[src/rtl/memory_stage.sv]
// MEM stage of the 5-stage MIPS pipeline: branch resolve, req/ack data-memory access, MEM/WB register.
// Latency: 1 cycle to MEM/WB when acked in the request cycle; +k cycles when the ack arrives k cycles later.
// Backpressure: Stall freezes upstream while a request waits for ack; the access aborts after TIMEOUT wait cycles.
module memory_stage #(
    parameter int TIMEOUT = 16
) (
    input  logic        Clk,
    input  logic        Rst,
    input  logic [31:0] ALUResult,
    input  logic [31:0] ReadData2,
    input  logic [4:0]  RegDstAddress,
    input  logic        Zero,
    input  logic        SignBit,
    input  logic        Branch,
    input  logic [2:0]  BranchLogicOp,
    input  logic [1:0]  BitSel,
    input  logic        RegWrite,
    input  logic        MemWrite,
    input  logic        MemRead,
    input  logic        MemToReg,
    output logic        dmem_req,
    output logic        dmem_we,
    output logic [31:0] dmem_addr,
    output logic [3:0]  dmem_be,
    output logic [31:0] dmem_wdata,
    input  logic [31:0] dmem_rdata,
    input  logic        dmem_ack,
    output logic        PCSrc,
    output logic        Stall,
    output logic        MemFault,
    output logic [31:0] ReadData_out,
    output logic [31:0] ALUResult_out,
    output logic [4:0]  RegDstAddress_out,
    output logic        RegWrite_out,
    output logic        MemToReg_out
);

    localparam int CW = $clog2(TIMEOUT + 1);
    localparam logic [CW-1:0] TMO = CW'(TIMEOUT);

    typedef enum logic {IDLE, WAIT} state_t;

    state_t        state, state_nxt;
    logic [CW-1:0] cnt, cnt_nxt;

    logic [1:0]  a;
    logic        op, is_half, is_byte, is_word, misaligned, acc, abort;
    logic        cond, fault_nxt, load_done;
    logic [7:0]  lane_b;
    logic [15:0] lane_h;
    logic [31:0] load_ext;

    assign a       = ALUResult[1:0];
    assign op      = MemRead | MemWrite;
    assign is_half = (BitSel == 2'b01);
    assign is_byte = (BitSel == 2'b10);
    assign is_word = ~is_half & ~is_byte;

    assign misaligned = (is_half & a[0]) | (is_word & (a != 2'b00));
    assign acc        = op & ~misaligned;
    assign abort      = (state == WAIT) && (cnt == TMO);

    assign dmem_req  = ~Rst & acc & ((state == IDLE) | ((state == WAIT) & (cnt < TMO)));
    assign Stall     = dmem_req & ~dmem_ack;
    assign dmem_we   = ~Rst & MemWrite;
    assign dmem_addr = {ALUResult[31:2], 2'b00};

    always_comb begin
        cond = 1'b0;
        case (BranchLogicOp)
            3'b000:  cond = Zero;
            3'b001:  cond = ~Zero;
            3'b010:  cond = ~SignBit;
            3'b011:  cond = ~SignBit & ~Zero;
            3'b100:  cond = SignBit | Zero;
            3'b101:  cond = SignBit;
            default: cond = 1'b0;
        endcase
    end

    assign PCSrc = ~Rst & Branch & cond;

    // Store data is replicated across lanes so the byte enables alone pick the target bytes.
    always_comb begin
        dmem_wdata = ReadData2;
        dmem_be    = 4'b1111;
        if (is_byte) begin
            dmem_wdata = {4{ReadData2[7:0]}};
            dmem_be    = 4'b0001 << a;
        end else if (is_half) begin
            dmem_wdata = {2{ReadData2[15:0]}};
            dmem_be    = a[1] ? 4'b1100 : 4'b0011;
        end
    end

    always_comb begin
        lane_b = dmem_rdata[7:0];
        case (a)
            2'd1:    lane_b = dmem_rdata[15:8];
            2'd2:    lane_b = dmem_rdata[23:16];
            2'd3:    lane_b = dmem_rdata[31:24];
            default: lane_b = dmem_rdata[7:0];
        endcase
        lane_h   = a[1] ? dmem_rdata[31:16] : dmem_rdata[15:0];
        load_ext = dmem_rdata;
        if (is_byte)
            load_ext = {{24{lane_b[7]}}, lane_b};
        else if (is_half)
            load_ext = {{16{lane_h[15]}}, lane_h};
    end

    always_comb begin
        state_nxt = state;
        cnt_nxt   = cnt;
        case (state)
            IDLE: begin
                if (dmem_req && !dmem_ack) begin
                    state_nxt = WAIT;
                    cnt_nxt   = CW'(1);
                end
            end
            WAIT: begin
                if (abort || dmem_ack) begin
                    state_nxt = IDLE;
                    cnt_nxt   = '0;
                end else begin
                    cnt_nxt = cnt + CW'(1);
                end
            end
            default: begin
                state_nxt = IDLE;
                cnt_nxt   = '0;
            end
        endcase
    end

    always_ff @(posedge Clk or posedge Rst) begin
        if (Rst) begin
            state <= IDLE;
            cnt   <= '0;
        end else begin
            state <= state_nxt;
            cnt   <= cnt_nxt;
        end
    end

    // A misaligned op or an aborted access turns into a bubble plus a one-cycle fault flag.
    assign fault_nxt = (op & misaligned) | abort;
    assign load_done = dmem_req & dmem_ack & MemRead & ~MemWrite;

    always_ff @(posedge Clk or posedge Rst) begin
        if (Rst) begin
            MemFault          <= 1'b0;
            ReadData_out      <= '0;
            ALUResult_out     <= '0;
            RegDstAddress_out <= '0;
            RegWrite_out      <= 1'b0;
            MemToReg_out      <= 1'b0;
        end else begin
            MemFault <= fault_nxt;
            if (Stall) begin
                RegWrite_out <= 1'b0;
            end else begin
                ALUResult_out     <= ALUResult;
                RegDstAddress_out <= RegDstAddress;
                RegWrite_out      <= RegWrite & ~fault_nxt;
                MemToReg_out      <= MemToReg;
                if (load_done)
                    ReadData_out <= load_ext;
            end
        end
    end

endmodule

[config.mk]
export PLATFORM = ihp-sg13g2
export DESIGN_NAME = memory_stage
export DESIGN_NICKNAME = d
export VERILOG_FILES = /design/src/rtl/memory_stage.sv
export SDC_FILE = /design/constraint.sdc
export NUM_CORES = 1
export LEC_CHECK = 0
export BUFFER_PORTS_ARGS = -buffer_cell sg13g2_buf_2
export CORE_MARGIN = 22
export CORE_UTILIZATION = 52
export CTS_BUF_LIST = sg13g2_buf_4 sg13g2_buf_8
export CTS_CLUSTER_DIAMETER = 40
export DETAILED_ROUTE_END_ITERATION = 6
export PLACE_DENSITY = 0.95
export SETUP_SLACK_MARGIN = 0.4
export SYNTH_ARGS = -nofsm -noshare
export SYNTH_HDL_FRONTEND = slang
export SYNTH_SLANG_ARGS = --single-unit
[constraint.sdc]
create_clock -name Clk -period 3.7 [get_ports Clk]
set_clock_uncertainty 0.1 [all_clocks]
set_input_delay 0.185 -clock Clk [delete_from_list [all_inputs] [get_ports Clk]]
set_output_delay 0.185 -clock Clk [all_outputs]
set_load 0.005 [all_outputs]
==> results.py, run 1 <==
metrics = {
    "sta": {
        "rsz0062_at_grt": "no",
        "fin_crit_ns": 1.94,
        "max-slew-margin-rel": 0.822,
        "slew_viol_final": 0,
        "tightest_slew_ns": 0.446,
        "drv_fanout": 1,
        "hold_viol_final": 0,
        "setup_tns_ns": 0,
        "setup_viol": 0,
        "fmax_mhz": 514,
        "period_share": 0.526,
    },
    "setup_path": {
        "crit_family": "buffers and inverters",
        "slowest_delay_ns": 0.27,
        "cp_slowest_cell": "buf_1",
        "required_ns": 3.80,
        "reg2regPathDepth": 8,
        "r2r_end": "ALUResult_out[5]",
        "crit_arrival_ns": 2.05,
        "criticalPathCategory": "reg -> reg",
        "startpoint_type": "register",
        "critPathBufInv": 4,
        "r2r_slack_ns": 1.76,
        "critical_path.cell_chain": "a21o_1, or3_1, or2_1, inv_2, buf_1, buf_1, buf_1, mux2_1",
        "cp-startpoint": "cnt[4]",
        "crit_top_cell": "buf_1",
        "worstReg2RegStart": "cnt[4]",
        "cp_max_fo": 8,
        "endpoint_kind": "register",
    },
    "synth": {
        "yosysTopAreaCellShare": 0.473,
        "netlist_instances": 488,
        "syn_area_per_cell_um2": 16.5,
        "yosysUniqueCellTypes": 32,
        "yosys.area.top_type": "dfrbpq_1",
        "ys_seq_elements": 78,
        "synth_area_um2": 8070,
        "ys_seq_area_frac": 0.473,
        "synth_flop_cell": "dfrbpq_1",
        "yosys_warnings": 1,
        "synthTopCellsByArea": "dfrbpq_1 47%, mux2_1 14%, a22oi_1 6.7%",
    },
    "routing": {
        "drt.antenna.violating_nets": 0,
        "vias_per_cell": 6.72,
        "drt_iter0_markers": 634,
        "drc": 0,
        "drtPass1Iterations": 5,
        "wl_um": 30000,
        "wire_per_inst_um": 37.5,
        "vias": 5368,
    },
    "cells_and_area": {
        "finalNonFillerCells": 799,
        "nets": 915,
        "antenna_cells": 0,
        "fin_area_um2": 11500,
        "seq_area_um2": 3820,
        "drive_above_1_share": 0.347,
        "syn_to_final_growth_pct": 42.2,
        "fin_util": 0.763,
        "multi_input_area_um2": 3270,
        "filler_cell_count": 553,
    },
    "place": {
        "port_buffers": 257,
        "dp.cells": 720,
        "place_area_um2": 10100,
        "hpwlAfterDp_um": 21400,
        "gp_congestion": 0.605,
    },
    "min_path": {
        "hold-path-cell-count": 3,
        "holdPathEnd": "ReadData_out[24]",
        "hp-class": "in -> reg",
        "hp-start": "dmem_rdata[24]",
    },
    "run_status": {
        "status": "finished, violations left",
        "violations": "fanout limit",
    },
    "global_routing": {
        "grt_overflow": 0,
        "grt.total_usage": 0.138,
        "grt_max_degree": 17,
        "grt_antenna_before_repair": 0,
        "grt_pass1_vias": 4987,
        "grt_pass1_wl_um": 42400,
    },
    "clocking": {
        "clock-sinks": 78,
        "insertion_delay_ns": 0.33,
        "postCtsHoldBufs": 60,
        "cts_inserted_buffers": 17,
        "clockRootBuffer": "buf_4",
        "cts-resized-gates": 0,
        "post-cts-setup-buffers": 0,
        "htreeDepth": 4,
        "cts_max_path_buffers": 2,
        "clkSlewWorstSetupHoldPaths_ns": 0.03,
        "cts_tree": "done",
    },
    "floorplan": {
        "die_w_um": 169,
        "start_util": 0.537,
        "dieArea_um2": 28400,
        "die_h_um": 169,
        "core-area_um2": 15000,
        "tap-cell-count": 0,
        "num_io_pins": 260,
        "num_rows": 32,
    },
    "flow_run": {
        "cap_violations": 0,
    },
    "power": {
        "ir_drop_mv": 5.41,
        "power.leakage_uw": 0.341,
        "p_per_area_nw_per_um2": 211,
    },
}
## registers in the layout (all words and copies together) (netlist names)
signal,cells
cnt,5
ReadData_out,32
MemFault,1
RegWrite_out,1
MemToReg_out,1
ALUResult_out,32
RegDstAddress_out,5
state,1
## through the flow
step	hold slack (ns)	total power, uW	worst slack (ns)
after floorplan	0.179	1550	1.81
after global placement	0.185	1770	1.70
after detailed placement	0.192	1790	1.61
after CTS	0.00150	2380	1.83
after global routing	0.00795	2500	1.66
final	0.0181	2420	1.76
## worst reg2reg max path, stage by stage (launching register included)
cell and delay, ns:
dfrbpq_1 0.22, a21o_1 0.16, or3_1 0.15, or2_1 0.14, inv_2 0.06, buf_1 0.20, buf_1 0.27, buf_1 0.26
mux2_1 0.25
## layout make-up
cell class | instances | share of cell area
sequential | 78 | 0.333
timing repair buffer | 370 | 0.322
multi-input combinational | 281 | 0.285
clock buffer | 17 | 0.0342
inverter | 49 | 0.0236
tie | 2 | 0.00126
clock inverter | 2 | 0.000949
## per-layer routing
layer   up-vias  share of wire  GRT usage  wire [um]
Metal1     2338              -          -          -
Metal2     2573           0.54      0.397      16300
Metal3      445           0.35      0.169      10400
Metal4       12           0.11     0.0172       3180
Metal5        -         0.0024          0         71
## Yosys cell counts (2+ instances only)
cell and instances:
buf_8 2, nor2_1 17, buf_2 8, a21oi_1 34, or2_1 4, dfrbpq_1 78
nor3_1 4, and2_1 3, nand2b_1 21, buf_4 6, nor2b_1 6, or3_1 3
nand2_1 15, inv_2 2, buf_1 62, nand3_1 8, inv_1 47, and3_1 3
a21o_1 2, o21ai_1 32, a22oi_1 50, mux2_1 64, a221oi_1 8
## power breakdown
part | switching [uW] | internal (uW) | total [uW]
clock network | 235 | 327 | 563
logic | 242 | 260 | 502
registers | 63.8 | 1290 | 1350
total | 541 | 1880 | 2420
## logic make-up (layout without fill, tap and decap cells)
kind of cell,after synthesis,in the layout,synth area share
AO/OA/AOI/OAI,126,126,0.159
XOR/XNOR,2,2,0.00360
buffers and inverters,128,438,0.121
flip-flops,78,78,0.473
multiplexers,64,64,0.144
other,1,2,0.000899
AND/OR/NAND/NOR,89,89,0.0987
## worst max-delay path by stage
stage | to | slack, ns | depth (start not counted)
3_3_place_gp | ALUResult_out[4] | 1.70 | 10
4_1_cts | ALUResult_out[4] | 1.83 | 8
6_report | ALUResult_out[5] | 1.76 | 8
5_1_grt | ALUResult_out[5] | 1.66 | 8
2_1_floorplan | PCSrc | 1.81 | 3
3_5_place_dp | ALUResult_out[4] | 1.61 | 10
## placed cells by master, fill, tap and decap left out, drive strengths merged
cell type,Yosys,layout
buf,79,327
dfrbpq,78,78
mux2,64,64
dlygate4sd3,0,60
inv,49,51
a22oi,50,50
a21oi,34,34
o21ai,32,32
nand2b,21,21
nor2,17,17
nand2,15,15
a221oi,8,8
nand3,8,8
nor2b,6,6
or2,4,4
nor3,4,4
or3,3,3
and3,3,3
and2,3,3
a21o,2,2
tielo,1,2
nor4,2,2
xnor2,1,1
xor2,1,1
nand3b,1,1
and4,1,1
nand4,1,1
No activity file was read; power rests on OpenSTA's default activity.
==> inputs of run 2 (changes only) <==
- CORE_UTILIZATION: 52 -> 48
- PLACE_DENSITY: 0.95 -> 0.92
- clock period: 3.7 -> 1.8 ns (I/O delays scaled with it)
==> run 2 against run 1 <==
Effect of this change: the flow still finishes with violations (fanout limit); sequential power is 110% higher; final cell count is 2.8% higher; wire length is 3.0% lower; combinational power is 110% higher; core utilization is 5.1 points lower; largest power group unchanged.
==> results.py, run 2 (synthesized netlist as in run 1, its figures left out) <==
metrics = {
    "run_status": {
        "status": "finished, violations left",
        "violations": "fanout limit",
    },
    "routing": {
        "vias_per_cell": 6.40,
        "drt.antenna.violating_nets": 0,
        "metal3_wirelength_um": 10300,
        "wl_metal2_um": 16200,
        "vias": 5252,
        "wl_metal4_um": 2450,
        "drt_iter0_markers": 512,
        "drc": 0,
        "wl_um": 29100,
        "drtPass1Iterations": 4,
        "wire_per_inst_um": 35.4,
    },
    "min_path": {
        "hold-path-cell-count": 4,
        "hp-start": "MemRead",
        "holdPathEnd": "MemFault",
        "hp-class": "in -> reg",
    },
    "power": {
        "p_per_area_nw_per_um2": 420,
        "power.leakage_uw": 0.424,
        "power_switching_uw": 1090,
        "pwr-share-clk": 0.229,
        "ir_drop_mv": 5.99,
        "swShare": 0.219,
        "p_comb_frac": 0.212,
        "p_int_uw": 3890,
        "power_frac_seq": 0.558,
    },
    "setup_path": {
        "required_ns": 1.61,
        "worstReg2RegStart": "cnt[4]",
        "r2r_slack_ns": 0.42,
        "crit_arrival_ns": 1.23,
        "endpoint_kind": "primary output",
        "cp_max_fo": 8,
        "r2r_end": "ALUResult_out[5]",
        "startpoint_type": "register",
        "reg2regPathDepth": 7,
        "criticalPathCategory": "reg -> out",
    },
    "sta": {
        "slew_viol_final": 0,
        "hold_viol_final": 0,
        "max-slew-margin-rel": 0.868,
        "drv_fanout": 1,
        "setup_viol": 0,
        "fmax_mhz": 703,
        "tightest_slew_ns": 0.332,
        "period_share": 0.791,
        "rsz0062_at_grt": "yes",
        "hold_slack_ns": 0.0506,
        "setup_tns_ns": 0,
        "fin_crit_ns": 1.42,
    },
    "global_routing": {
        "grt_pass1_vias": 4911,
        "grt_use_metal3": 0.154,
        "grt_overflow": 0,
        "grt_pass1_wl_um": 40400,
        "grt_antenna_before_repair": 0,
        "grt_max_degree": 17,
        "gr-usage-metal4": 0.0142,
        "metal2_usage": 0.351,
        "busiest_layer": "Metal2",
        "grt.total_usage": 0.123,
    },
    "floorplan": {
        "start_util": 0.485,
        "die_w_um": 174,
        "tap-cell-count": 0,
        "die_h_um": 174,
        "num_io_pins": 260,
        "dieArea_um2": 30200,
        "num_rows": 34,
        "core-area_um2": 16700,
    },
    "clocking": {
        "cts_max_path_buffers": 2,
        "insertion_delay_ns": 0.33,
        "cts_inserted_buffers": 17,
        "clkSlewWorstSetupHoldPaths_ns": 0.03,
        "clock-sinks": 78,
        "clockRootBuffer": "buf_4",
        "htreeDepth": 4,
        "cts_tree": "done",
    },
    "cells_and_area": {
        "antenna_cells": 0,
        "nets": 937,
        "syn_to_final_growth_pct": 47.0,
        "fin_util": 0.713,
        "final_common_cell": "buf_2",
        "layout_common_cells": "265 x buf_2, 76 x dfrbpq_1, 73 x dlygate4sd3_1",
        "reg_top3": "ALUResult_out: 32 flops, ReadData_out: 32 flops",
        "drive_above_1_share": 0.362,
    },
    "flow_run": {
        "cap_violations": 0,
    },
    "place": {
        "hpwlAfterDp_um": 21200,
        "port_buffers": 257,
        "gp_congestion": 0.622,
    },
}
[run 2: worst max path at each step]
stage,startpoint,endpoint,slack [ns],cells past startpoint
finish,cnt[4],Stall,0.38,6
global route,cnt[4],Stall,0.31,6
CTS,cnt[4],Stall,0.33,6
detailed placement,BitSel[1],RegDstAddress_out[2],0.24,8
global placement,BitSel[1],ALUResult_out[30],0.34,8
floorplan,state,ReadData_out[7],0.43,7
[run 2: area by class of cell]
cell class                 instances  area [um2]
inverter                          49         276
timing repair buffer             392        4080
fill                             667        4790
tie                                2        14.5
clock buffer                      17         392
clock inverter                     2        10.9
multi-input combinational        281        3280
sequential                        78        3820
[run 2: stage by stage]
stage,power (uW),cell area (um2),instances,worst slack (ns)
floorplan,3180,8080,489,0.430
detailed placement,3690,10100,722,0.236
global route,5140,11900,821,0.306
global placement,3650,10100,722,0.339
finish,4980,11900,821,0.377
CTS,4920,11700,814,0.329
[run 2: critical path, cell delays in order (launching register included)]
cell	delay, ns
dfrbpq_2	0.21
a21o_1	0.15
or3_1	0.16
or2_1	0.15
inv_4	0.06
buf_8	0.09
buf_2	0.08
[run 2: power by group through the flow]
stage | combinational, uW | clock [uW] | sequential, uW
finish | 1060 | 1140 | 2780
global route | 1130 | 1210 | 2800
CTS | 1010 | 1130 | 2770
detailed placement | 905 | 0 | 2790
global placement | 874 | 0 | 2780
floorplan | 422 | 0 | 2760
[run 2: what timing repair did]
action,4_1_cts,5_1_grt
gates resized for setup,6,20
pin swaps,0,5
setup buffers,0,7
hold endpoints to repair,73,0
endpoints found under the setup margin,18,70
hold buffers,73,0
[run 2: metal layers]
| metal | part of all wire | vias up |
|---|---|---|
| Metal5 | 0.0013 | - |
| Metal4 | 0.084 | 9 |
| Metal3 | 0.36 | 340 |
| Metal2 | 0.56 | 2535 |
| Metal1 | - | 2368 |
==> inputs of run 3 (changes only) <==
- clock period: 1.8 -> 1.5 ns (I/O delays scaled with it)
==> run 3 against run 2 <==
Effect of this change: the run still ends with fanout limit unresolved; worst hold slack improved by 0.0060 ns; first-iteration DRC count decreased by 1.8%; total power rose by 23%; via count rose by 3.0%; clock power increased by 25%; sequential share of layout area decreased by 1.7 points; global-route usage is 0.49 points higher; final cell count is 3.4% higher; worst setup slack got worse by 0.23 ns; register-to-register slack got worse by 0.28 ns; core utilization increased by 4.0 points; cell area rose by 5.6%; largest cell class unchanged.
==> results.py, run 3 (synthesized netlist as in run 1, its figures left out) <==
metrics = {
    "run_status": {
        "status": "finished, violations left",
        "violations": "fanout limit",
    },
    "routing": {
        "wire_per_inst_um": 34.8,
        "vias_per_cell": 6.37,
        "vias": 5411,
        "drt.antenna.violating_nets": 0,
        "drc": 0,
        "drt_iter0_markers": 503,
        "wl_um": 29600,
        "drtPass1Iterations": 5,
    },
    "sta": {
        "drv_fanout": 1,
        "rsz0062_at_grt": "yes",
        "period_share": 0.905,
        "hold_viol_final": 0,
        "setup_tns_ns": 0,
        "tightest_slew_ns": 0.307,
        "fin_crit_ns": 1.36,
        "max-slew-margin-rel": 0.878,
        "slew_viol_final": 0,
        "fmax_mhz": 737,
        "setup_viol": 0,
    },
    "floorplan": {
        "num_io_pins": 260,
        "die_h_um": 174,
        "num_rows": 34,
        "dieArea_um2": 30200,
        "start_util": 0.485,
        "core-area_um2": 16700,
        "tap-cell-count": 0,
        "die_w_um": 174,
    },
    "cells_and_area": {
        "multi_input_area_um2": 3290,
        "reg_top3": "ALUResult_out: 32 flops, ReadData_out: 32 flops",
        "final_common_cell": "buf_2",
        "fin_area_um2": 12500,
        "drive_above_1_share": 0.379,
        "nets": 952,
        "fin_util": 0.753,
        "layout_common_cells": "269 x buf_2, 76 x dfrbpq_1, 74 x dlygate4sd3_1",
        "seq_area_um2": 3820,
        "syn_to_final_growth_pct": 55.3,
        "filler_cell_count": 600,
        "antenna_cells": 0,
    },
    "global_routing": {
        "grt.total_usage": 0.128,
        "grt_pass1_wl_um": 42700,
        "grt_max_degree": 17,
        "grt_overflow": 0,
        "grt_antenna_before_repair": 0,
        "grt_pass1_vias": 5272,
    },
    "power": {
        "p_comb_frac": 0.219,
        "p_int_uw": 4750,
        "ir_drop_mv": 6.68,
        "power_frac_seq": 0.546,
        "pwr-share-clk": 0.235,
        "swShare": 0.223,
        "power.leakage_uw": 0.405,
        "power_switching_uw": 1370,
        "p_total_uw": 6110,
        "p_per_area_nw_per_um2": 487,
    },
    "clocking": {
        "cts_inserted_buffers": 17,
        "cts_tree": "done",
        "clkSlewWorstSetupHoldPaths_ns": 0.04,
        "insertion_delay_ns": 0.34,
        "clock-sinks": 78,
        "htreeDepth": 4,
        "clockRootBuffer": "buf_4",
        "cts_max_path_buffers": 2,
    },
    "flow_run": {
        "cap_violations": 0,
    },
    "place": {
        "gp_congestion": 0.603,
        "place_area_um2": 10200,
        "port_buffers": 257,
        "hpwlAfterDp_um": 20900,
    },
    "setup_path": {
        "cp_max_fo": 7,
        "required_ns": 1.62,
        "criticalPathCategory": "reg -> reg",
        "startpoint_type": "register",
        "crit_arrival_ns": 1.47,
        "endpoint_kind": "register",
    },
    "min_path": {
        "hp-class": "in -> async",
    },
}
run 3: cell count changes in the layout (fill, tap and decap cells not counted), sizes merged:
cell,before,now
buf,336,350
inv,51,64
dlygate4sd3,73,74
run 3: layer usage:
metal,track usage,up-vias,routed length (um)
Metal1,-,2427,-
Metal2,0.363,2647,16600
Metal3,0.162,333,10700
Metal4,0.0138,4,2270
Metal5,0,-,16
run 3: area by class of cell:
cell class	instances	area share
repair buffers	407	0.369
flip-flops and latches	78	0.305
multi-input cells	281	0.263
clock buffers	17	0.0313
inverters	49	0.0239
clock inverters	15	0.00651
tie cells	2	0.00116
run 3: critical path, cell delays in order (launching register included):
cell	delay (ns)
dfrbpq_2	0.19
a21o_1	0.12
or3_1	0.15
or2_2	0.20
inv_16	0.04
buf_2	0.09
buf_16	0.09
buf_8	0.08
mux2_1	0.17
run 3: power groups by stage:
stage	combinational, uW	clock (uW)	sequential, uW
global placement	1050	0	3330
finish	1340	1430	3340
CTS	1300	1440	3320
floorplan	530	0	3310
detailed placement	1100	0	3350
global route	1440	1540	3360
run 3: final timing paths:
path / startpoint / endpoint / slack (ns) / cells after the start
max: state / ALUResult_out[16] / 0.14 / 8
min: Rst / ALUResult_out[30] / 0.06 / 3
max reg2reg: state / ALUResult_out[16] / 0.14 / 8
min reg2reg: ReadData_out[15] / ReadData_out[15] / 0.20 / 2
max in group asynchronous: Rst / ReadData_out[13] / 0.89 / 4
min in group Clk: ALUResult[1] / ReadData_out[6] / 0.07 / 4
run 3: through the flow:
stage               instances  setup slack [ns]  hold slack [ns]
floorplan                 489             0.190           0.0688
global placement          726            0.0657            0.145
detailed placement        726            0.0196            0.137
CTS                       849             0.150           0.0230
global route              849            0.0914           0.0576
finish                    849             0.143           0.0567
run 3: repair_timing:
action,4_1_cts,5_1_grt
gates resized for setup,59,12
setup buffers,17,0
hold buffers,74,0
setup endpoints to repair,92,101
hold endpoints to repair,76,0
pin swaps,37,10
